`config.mk`:
```
export PLATFORM = asap7
export DESIGN_NAME = abl_multicycle_core
export DESIGN_NICKNAME = d
export VERILOG_FILES = /design/src/rtl/abl_multicycle_core.sv
export SDC_FILE = /design/constraint.sdc
export NUM_CORES = 2
export LEC_CHECK = 0
export BUFFER_PORTS_ARGS = -buffer_cell BUFx3_ASAP7_75t_R
export CORE_MARGIN = 0.5
export CORE_UTILIZATION = 40
export CORNER = TC
export CTS_CLUSTER_SIZE = 25
export DETAILED_ROUTE_END_ITERATION = 8
export PLACE_DENSITY = 0.54
export SETUP_SLACK_MARGIN = 10.0
export SYNTH_ARGS = -nofsm -noshare
export SYNTH_HDL_FRONTEND = slang
export SYNTH_SLANG_ARGS = --single-unit
```
`constraint.sdc`:
```
# times in ps, capacitances in fF
create_clock -name clk -period 1457 [get_ports clk]
set_input_delay 291.4 -clock clk [delete_from_list [all_inputs] [get_ports clk]]
set_output_delay 291.4 -clock clk [all_outputs]
set_load 5 [all_outputs]
```
`src/rtl/abl_multicycle_core.sv`:
```
`default_nettype none
// ============================================================================
//  Module      : abl_multicycle_core
//  Description : Parametrised multi-cycle ABL processor with a 4-entry GPR file,
//                a synchronous instruction ROM interface, valid/ready I/O ports,
//                HALT support and a retired-instruction counter.
//  Revision    : 1.0 - initial release
// ============================================================================
module abl_multicycle_core #(
  parameter int DATA_W     = 8,
  parameter int PC_W       = 8,
  parameter int DMEM_DEPTH = 256,
  parameter int RETIRE_W   = 16
) (
  input  logic                clk,
  input  logic                rst,
  output logic [PC_W-1:0]     imem_addr,
  input  logic [15:0]         imem_rdata,
  input  logic [DATA_W-1:0]   in_data,
  input  logic                in_valid,
  output logic                in_ready,
  output logic [DATA_W-1:0]   out_data,
  output logic                out_valid,
  input  logic                out_ready,
  output logic                halted,
  output logic [RETIRE_W-1:0] retired
);

  localparam int c_dmem_aw = (DMEM_DEPTH > 1) ? $clog2(DMEM_DEPTH) : 1;

  localparam logic [3:0] c_op_nop  = 4'h0;
  localparam logic [3:0] c_op_ldi  = 4'h1;
  localparam logic [3:0] c_op_add  = 4'h2;
  localparam logic [3:0] c_op_sub  = 4'h3;
  localparam logic [3:0] c_op_and  = 4'h4;
  localparam logic [3:0] c_op_or   = 4'h5;
  localparam logic [3:0] c_op_ld   = 4'h6;
  localparam logic [3:0] c_op_st   = 4'h7;
  localparam logic [3:0] c_op_bz   = 4'h8;
  localparam logic [3:0] c_op_bn   = 4'h9;
  localparam logic [3:0] c_op_jmp  = 4'hA;
  localparam logic [3:0] c_op_in   = 4'hB;
  localparam logic [3:0] c_op_out  = 4'hC;
  localparam logic [3:0] c_op_halt = 4'hD;

  typedef enum logic [2:0] {
    S_FETCH    = 3'd0,
    S_DECODE   = 3'd1,
    S_EXEC     = 3'd2,
    S_WAIT_IN  = 3'd3,
    S_WAIT_OUT = 3'd4,
    S_HALT     = 3'd5
  } state_t;

  state_t                r_state;
  state_t                w_state_nxt;
  logic [PC_W-1:0]       r_pc;
  logic [PC_W-1:0]       w_pc_nxt;
  logic [PC_W-1:0]       w_pc_inc;
  logic [PC_W-1:0]       w_target;
  logic [15:0]           r_ir;
  logic [DATA_W-1:0]     r_gpr [4];
  logic                  r_zero;
  logic                  r_neg;
  logic [DATA_W-1:0]     r_out_data;
  logic                  r_out_valid;
  logic [RETIRE_W-1:0]   r_retired;
  logic [DATA_W-1:0]     r_dmem [DMEM_DEPTH];

  logic [3:0]            w_op;
  logic [1:0]            w_rd;
  logic [1:0]            w_rs;
  logic [7:0]            w_imm;
  logic [DATA_W-1:0]     w_rd_val;
  logic [DATA_W-1:0]     w_rs_val;
  logic [c_dmem_aw-1:0]  w_dmem_addr;
  logic [DATA_W-1:0]     w_alu_res;

  logic                  w_gpr_we;
  logic [DATA_W-1:0]     w_gpr_wdata;
  logic                  w_flags_we;
  logic                  w_dmem_we;
  logic                  w_retire;
  logic                  w_out_load;
  logic                  w_out_clear;

  assign w_op        = r_ir[15:12];
  assign w_rd        = r_ir[11:10];
  assign w_rs        = r_ir[9:8];
  assign w_imm       = r_ir[7:0];
  assign w_rd_val    = r_gpr[w_rd];
  assign w_rs_val    = r_gpr[w_rs];
  assign w_dmem_addr = r_ir[c_dmem_aw-1:0];
  assign w_target    = r_ir[PC_W-1:0];
  assign w_pc_inc    = r_pc + PC_W'(1);

  always_comb begin
    w_alu_res = '0;
    case (w_op)
      c_op_add: w_alu_res = w_rd_val + w_rs_val;
      c_op_sub: w_alu_res = w_rd_val - w_rs_val;
      c_op_and: w_alu_res = w_rd_val & w_rs_val;
      c_op_or:  w_alu_res = w_rd_val | w_rs_val;
      default:  w_alu_res = '0;
    endcase
  end

  // Next-state and datapath control; PC only moves when an instruction completes.
  always_comb begin
    w_state_nxt = r_state;
    w_pc_nxt    = r_pc;
    w_gpr_we    = 1'b0;
    w_gpr_wdata = '0;
    w_flags_we  = 1'b0;
    w_dmem_we   = 1'b0;
    w_retire    = 1'b0;
    w_out_load  = 1'b0;
    w_out_clear = 1'b0;

    case (r_state)
      S_FETCH:  w_state_nxt = S_DECODE;
      S_DECODE: w_state_nxt = S_EXEC;
      S_EXEC: begin
        w_state_nxt = S_FETCH;
        w_pc_nxt    = w_pc_inc;
        w_retire    = 1'b1;
        case (w_op)
          c_op_ldi: begin
            w_gpr_we    = 1'b1;
            w_gpr_wdata = DATA_W'(w_imm);
          end
          c_op_add, c_op_sub, c_op_and, c_op_or: begin
            w_gpr_we    = 1'b1;
            w_gpr_wdata = w_alu_res;
            w_flags_we  = 1'b1;
          end
          c_op_ld: begin
            w_gpr_we    = 1'b1;
            w_gpr_wdata = r_dmem[w_dmem_addr];
          end
          c_op_st:  w_dmem_we = 1'b1;
          c_op_bz:  if (r_zero) w_pc_nxt = w_target;
          c_op_bn:  if (r_neg)  w_pc_nxt = w_target;
          c_op_jmp: w_pc_nxt = w_target;
          c_op_in: begin
            w_state_nxt = S_WAIT_IN;
            w_pc_nxt    = r_pc;
            w_retire    = 1'b0;
          end
          c_op_out: begin
            w_state_nxt = S_WAIT_OUT;
            w_pc_nxt    = r_pc;
            w_retire    = 1'b0;
            w_out_load  = 1'b1;
          end
          c_op_halt: begin
            // HALT retires but keeps its own PC on the fetch address.
            w_state_nxt = S_HALT;
            w_pc_nxt    = r_pc;
          end
          default: ;
        endcase
      end
      S_WAIT_IN: begin
        if (in_valid) begin
          w_gpr_we    = 1'b1;
          w_gpr_wdata = in_data;
          w_pc_nxt    = w_pc_inc;
          w_retire    = 1'b1;
          w_state_nxt = S_FETCH;
        end
      end
      S_WAIT_OUT: begin
        if (out_ready) begin
          w_out_clear = 1'b1;
          w_pc_nxt    = w_pc_inc;
          w_retire    = 1'b1;
          w_state_nxt = S_FETCH;
        end
      end
      S_HALT:  w_state_nxt = S_HALT;
      default: w_state_nxt = S_FETCH;
    endcase
  end

  always_ff @(posedge clk) begin
    if (rst) begin
      r_state     <= S_FETCH;
      r_pc        <= '0;
      r_ir        <= '0;
      r_zero      <= 1'b0;
      r_neg       <= 1'b0;
      r_out_data  <= '0;
      r_out_valid <= 1'b0;
      r_retired   <= '0;
      for (int i = 0; i < 4; i++) r_gpr[i] <= '0;
    end else begin
      r_state <= w_state_nxt;
      r_pc    <= w_pc_nxt;
      if (r_state == S_DECODE) r_ir <= imem_rdata;
      if (w_gpr_we) r_gpr[w_rd] <= w_gpr_wdata;
      if (w_flags_we) begin
        r_zero <= (w_alu_res == '0);
        r_neg  <= w_alu_res[DATA_W-1];
      end
      if (w_out_load) begin
        r_out_data  <= w_rd_val;
        r_out_valid <= 1'b1;
      end else if (w_out_clear) begin
        r_out_valid <= 1'b0;
      end
      if (w_retire) r_retired <= r_retired + RETIRE_W'(1);
    end
  end

  // Data memory has no reset so it can map onto RAM primitives.
  always_ff @(posedge clk) begin
    if (!rst && w_dmem_we) r_dmem[w_dmem_addr] <= w_rd_val;
  end

  assign imem_addr = r_pc;
  assign in_ready  = (r_state == S_WAIT_IN);
  assign halted    = (r_state == S_HALT);
  assign out_data  = r_out_data;
  assign out_valid = r_out_valid;
  assign retired   = r_retired;

endmodule
`default_nettype wire

```
=== Word level (Yosys, flattened, before mapping) ===
Memory sizes are Yosys's and may differ from the RTL's. A register that Yosys moved wholly into a read port is not among the register bits.
Cells that the tools add are included.

* Reductions and logical operators: 13
* Bitwise logic cells: 2
* Equal/unequal tests: 21
* Add/subtract/negate cells: 4
* Multiplexer cells: 45

{| class="wikitable"
|+ Operators with widths
! operator !! number
|-
| 8-bit two-way mux || 8
|-
| 8-bit case mux with 4 select lines || 2
|-
| 8-bit case mux with 3 select lines || 2
|-
| 4-bit == test (second input constant) || 6
|-
| 1-bit two-way mux || 21
|-
| 3-bit case mux with 6 select lines || 1
|-
| 16-bit by 1-bit adder with 16-bit output (second input constant) || 1
|-
| 4-bit by 3-bit == test with 1-bit output (second input constant) || 4
|-
| 8-bit case mux with 2 select lines || 1
|-
| 2-bit two-way mux || 5
|-
| 3-bit case mux with 3 select lines || 1
|-
| 8-bit by 1-bit adder with 8-bit output (second input constant) || 1
|-
| 8-bit adder || 1
|-
| 8-bit bitwise AND || 1
|-
| 4-bit by 2-bit == test with 1-bit output (second input constant) || 2
|-
| 8-bit logical NOT || 1
|-
| 8-bit bitwise OR || 1
|-
| 8-bit OR reduction || 1
|-
| 8-bit subtractor || 1
|-
| 3-bit by 2-bit == test with 1-bit output (second input constant) || 2
|-
| 3-bit == test (second input constant) || 2
|-
| 3-bit two-way mux || 2
|-
| 2-bit inequality test (second input constant) || 3
|-
| 6-bit OR reduction || 1
|-
| other kinds (14) || 14
|}

* Logic and storage cells: 95
* Output and inout port bits: 35
* RAM bits: 2,080
* Flip-flop bits (word level): 54
* Memories kept: 2
* Input port bits: 28

{| class="wikitable"
|+ Memory list
! memory !! words !! width !! rd ports !! clocked after memory_dff !! wr ports !! line !! source
|-
| r_dmem || 256 || 8 || 1 || 1 || 1 || 68 || <nowiki>logic [DATA_W-1:0] r_dmem [DMEM_DEPTH];</nowiki>
|-
| r_gpr || 4 || 8 || 2 || 2 || 4 || 62 || <nowiki>logic [DATA_W-1:0] r_gpr [4];</nowiki>
|}

=== Logic depth before layout (Yosys ltp) ===
* Depth after elaboration: 9
* Mapped depth: 18
* Mapped depth without buffers: 13

=== Worst setup path after synthesis ===
Ideal clock, no wire load.

* Path kind: input to register
* From: in rst
* To: mem r_dmem[184][6]
* Library setup time: 18.2 ps
* Required time: 1,438.8 ps
* Buffers on the path: 5
* Cell stages on the path: 13
* Setup slack: 779.8 ps
* Data arrival time: 659.0 ps
* Cell sequence: BUFx2 INVx1 AND5x1 INVx1 OR3x1 BUFx2 OR3x1 BUFx2 OR2x2 BUFx2 BUFx2 NAND2x1 OA21x2

* Cells in the longest elaborated chain, start to end: 4

{| class="wikitable"
|+ RTL lines
! element !! line !! source
|-
| start, declared || 16 || <nowiki>input logic rst,</nowiki>
|-
| 1-bit logical NOT || 218 || <nowiki>if (!rst && w_dmem_we) r_dmem[w_dmem_addr] <= w_rd_val;</nowiki>
|-
| 1-bit logical AND || 218 ||
|-
| 1-bit two-way mux || 218 ||
|-
| 1-bit two-way mux (not written as such) || 218 ||
|-
| end, declared || 68 ||
|}

No other way between the ends.

==> metrics <==
status=finished clean; M2 WL=16800 um; Final period util=0.579; hold crit path type=flop to flop; CTS Buf Count=122; DR WL M3=19100 um; worst skew pair latency=131 ps; nets@finish=11.3k; setup repair bufs after CTS=0; first-pass GRT wire length=56900 um; Critical Path End Type=flop; area of the multi-input gates=778 um^2; DRC Markers=0; Seq/Total Area, Yosys=0.409; GP Congestion=0.570; Post-Place Cell Area=0.00148 mm^2; routed len/inst=3.30 um; Tmin final=844 ps; CTS tree=done; Worst Hold Launch=r_dmem[10][2]$_DFFE_PP_; Relative slew margins=0.0373; wire length on M4=3400 um; clock sinks=2146; measured slew at the worst slew-check pin=308 ps; Register Area=626 um^2; cell area after synthesis=0.00153 mm^2; Synth cell types=40; post-route cell area=0.00155 mm^2; crit path DAT=964 ps; critical path type=flop to flop; Primary FF master, synth=DFFHQNx1; Finish-stage setup viols=0; YS warnings=1; setup TNS=0 ps; Fill cells=17.8k; GRT Residual Overflow=0; DP Wirelength=23300 um; Layout area overhead=0.967%; startpoint types=flop; Mapped Cells=12.2k; layout cell share with drive strength beyond 1=0.356; Final Hold Viols=0; H-tree levels=3; Final ANT Viol Nets=0; clock-pin transition on the worst setup and hold timing paths=20 ps; syn_nets=12.3k; Pwr Density=2560 mW/mm^2; I/O Pins=63; vias in the first global route=89.3k; Initial Util=0.402; RSZ-0062 raised after global routing=no; # hold bufs at CTS=0; Slew Limit Fails=0; post_cts resized=0; FMAX=1190 MHz; Synth Register Bits=2146; Max IR drop VDD=0.00159 V; die width=62.9 um; I/O Buffers=62; Initial DRC Count=2244; Overall Global Routing Usage=0.116; floorplan core area=0.00380 mm^2; vias per cell=8.70; # rows=228; leak pwr=1.68 uW; CP Data Required Time=1578 ps; Final Skew=15.3 ps; Mean Syn Cell Area=0.125 um^2; drt pass-1 iters=4; clk buf depth=4; pin count of the biggest net entering global routing=149; final wirelength=39900 um; die height=62.9 um; Via Count=105k; async set-reset flop share out of synthesis=0; Root Driver=BUFx16f; critical-path maximum fanout=114; hold slack=53.0 ps; Max-Cap Viols=0; die area=0.00395 mm^2; number of diodes=0
-- report_power, final --
group | internal [uW] | total, uW | switching, uW
logic | 216 | 570 | 353
clock network | 987 | 1630 | 642
registers | 1750 | 1760 | 11.0
total | 2950 | 3960 | 1010
-- final timing paths --
| path | end | slack (ps) | cells past startpoint |
|---|---|---|---|
| worst max-delay path | r_gpr[2][3]$_SDFFCE_PN0P_ | 613 | 13 |
| worst min-delay path | r_dmem[10][2]$_DFFE_PP_ | 53 | 1 |
| worst max register to register | r_gpr[2][3]$_SDFFCE_PN0P_ | 613 | 13 |
| worst min register to register | r_dmem[10][2]$_DFFE_PP_ | 53 | 1 |
-- cell type report --
cell class	instances	share of cell area
Clock buffer	199	0.0420
Clock inverter	18	0.00125
Timing Repair Buffer	194	0.0123
Tap cell	686	0.0129
Multi-Input combinational cell	8046	0.503
Sequential cell	2146	0.405
Inverter	803	0.0230
-- flip-flops by register name, indices dropped and copies added, names as in the netlist, named ones only --
signal	flops
r_dmem	2048
out_valid	1
retired	16
r_zero	1
r_gpr	32
out_data	8
imem_addr	8
r_state	3
r_neg	1
r_ir	16
-- Yosys cell counts, drive strengths merged, types with 35 or more instances --
| library cell | instances | area (um^2) |
|---|---|---|
| OAI22 | 35 | 5.10 |
| DFFHQN | 2146 | 626 |
| NOR2 | 48 | 4.20 |
| NAND2 | 2739 | 240 |
| AOI21 | 49 | 5.72 |
| AND2 | 350 | 30.6 |
| AO21 | 707 | 61.8 |
| AND3 | 189 | 16.5 |
| OA211 | 844 | 98.4 |
| AOI211 | 35 | 6.12 |
| OR3 | 452 | 39.5 |
| INV | 803 | 35.2 |
| OR2 | 239 | 20.9 |
| OAI21 | 59 | 6.88 |
| OA21 | 2128 | 217 |
| BUF | 1241 | 91.7 |
-- worst max-delay path, cell delays in order (launching register included) --
cell and delay [ps]:
DFFHQNx3 116, BUFx10 72, BUFx6f 80, BUFx6f 82, OA211x2 72, OR3x1 32, AND3x1 22, OR3x1 30
AO21x1 33, OA211x2 43, OR3x1 42, AND3x1 27, OA21x2 31, AO21x1 24
-- cells by family after synthesis --
group                    share of synthesized area
AND/OR/NAND/NOR                              0.233
AO/OA/AOI/OAI                                0.272
adder cells (fa/ha/maj)                    0.00104
flip-flops                                   0.409
buffers and inverters                       0.0829
XOR/XNOR                                   0.00221
-- routing by layer --
metal | GRT usage | share of wire | vias to the layer above
M1 | - | - | 38700
M2 | 0.293 | 0.42 | 60700
M3 | 0.237 | 0.48 | 5455
M4 | 0.0222 | 0.085 | 316
M5 | 0.0120 | 0.014 | 2
M6 | 0 | 0.00023 | 0
M7 | 0 | 0 | -
-- placed cells by master, fill, tap and decap left out, types with 11 or more instances in the layout --
cell      instances
BUFx10           21
BUFx3           163
BUFx4f           28
BUFx6f           26
AO32x1           20
OR4x1            33
OAI21x1          59
AOI21x1          49
OA211x2         844
AOI211x1         35
XNOR2x2          17
OR3x1           452
DFFHQNx1       2140
NAND2x1        2739
BUFx2            23
OAI22x1          35
AO221x1          32
BUFx24          123
AND3x1          188
INVx1           796
AO21x1          699
NOR2x1           48
AO211x2          11
OA21x2         2128
AND2x2          350
OR2x2           239
INVx3            13
-- per-stage QoR --
stage,util,instances,setup WS [ps],total power (uW)
5_1_grt,0.406,12100,592,4040
4_1_cts,0.406,12100,645,3970
3_5_place_dp,0.389,11900,643,2380
2_1_floorplan,-,12200,780,2280
3_3_place_gp,0.389,11900,645,2380
6_report,0.406,12100,613,3960
Note: power is estimated with default switching activity, not from simulation.
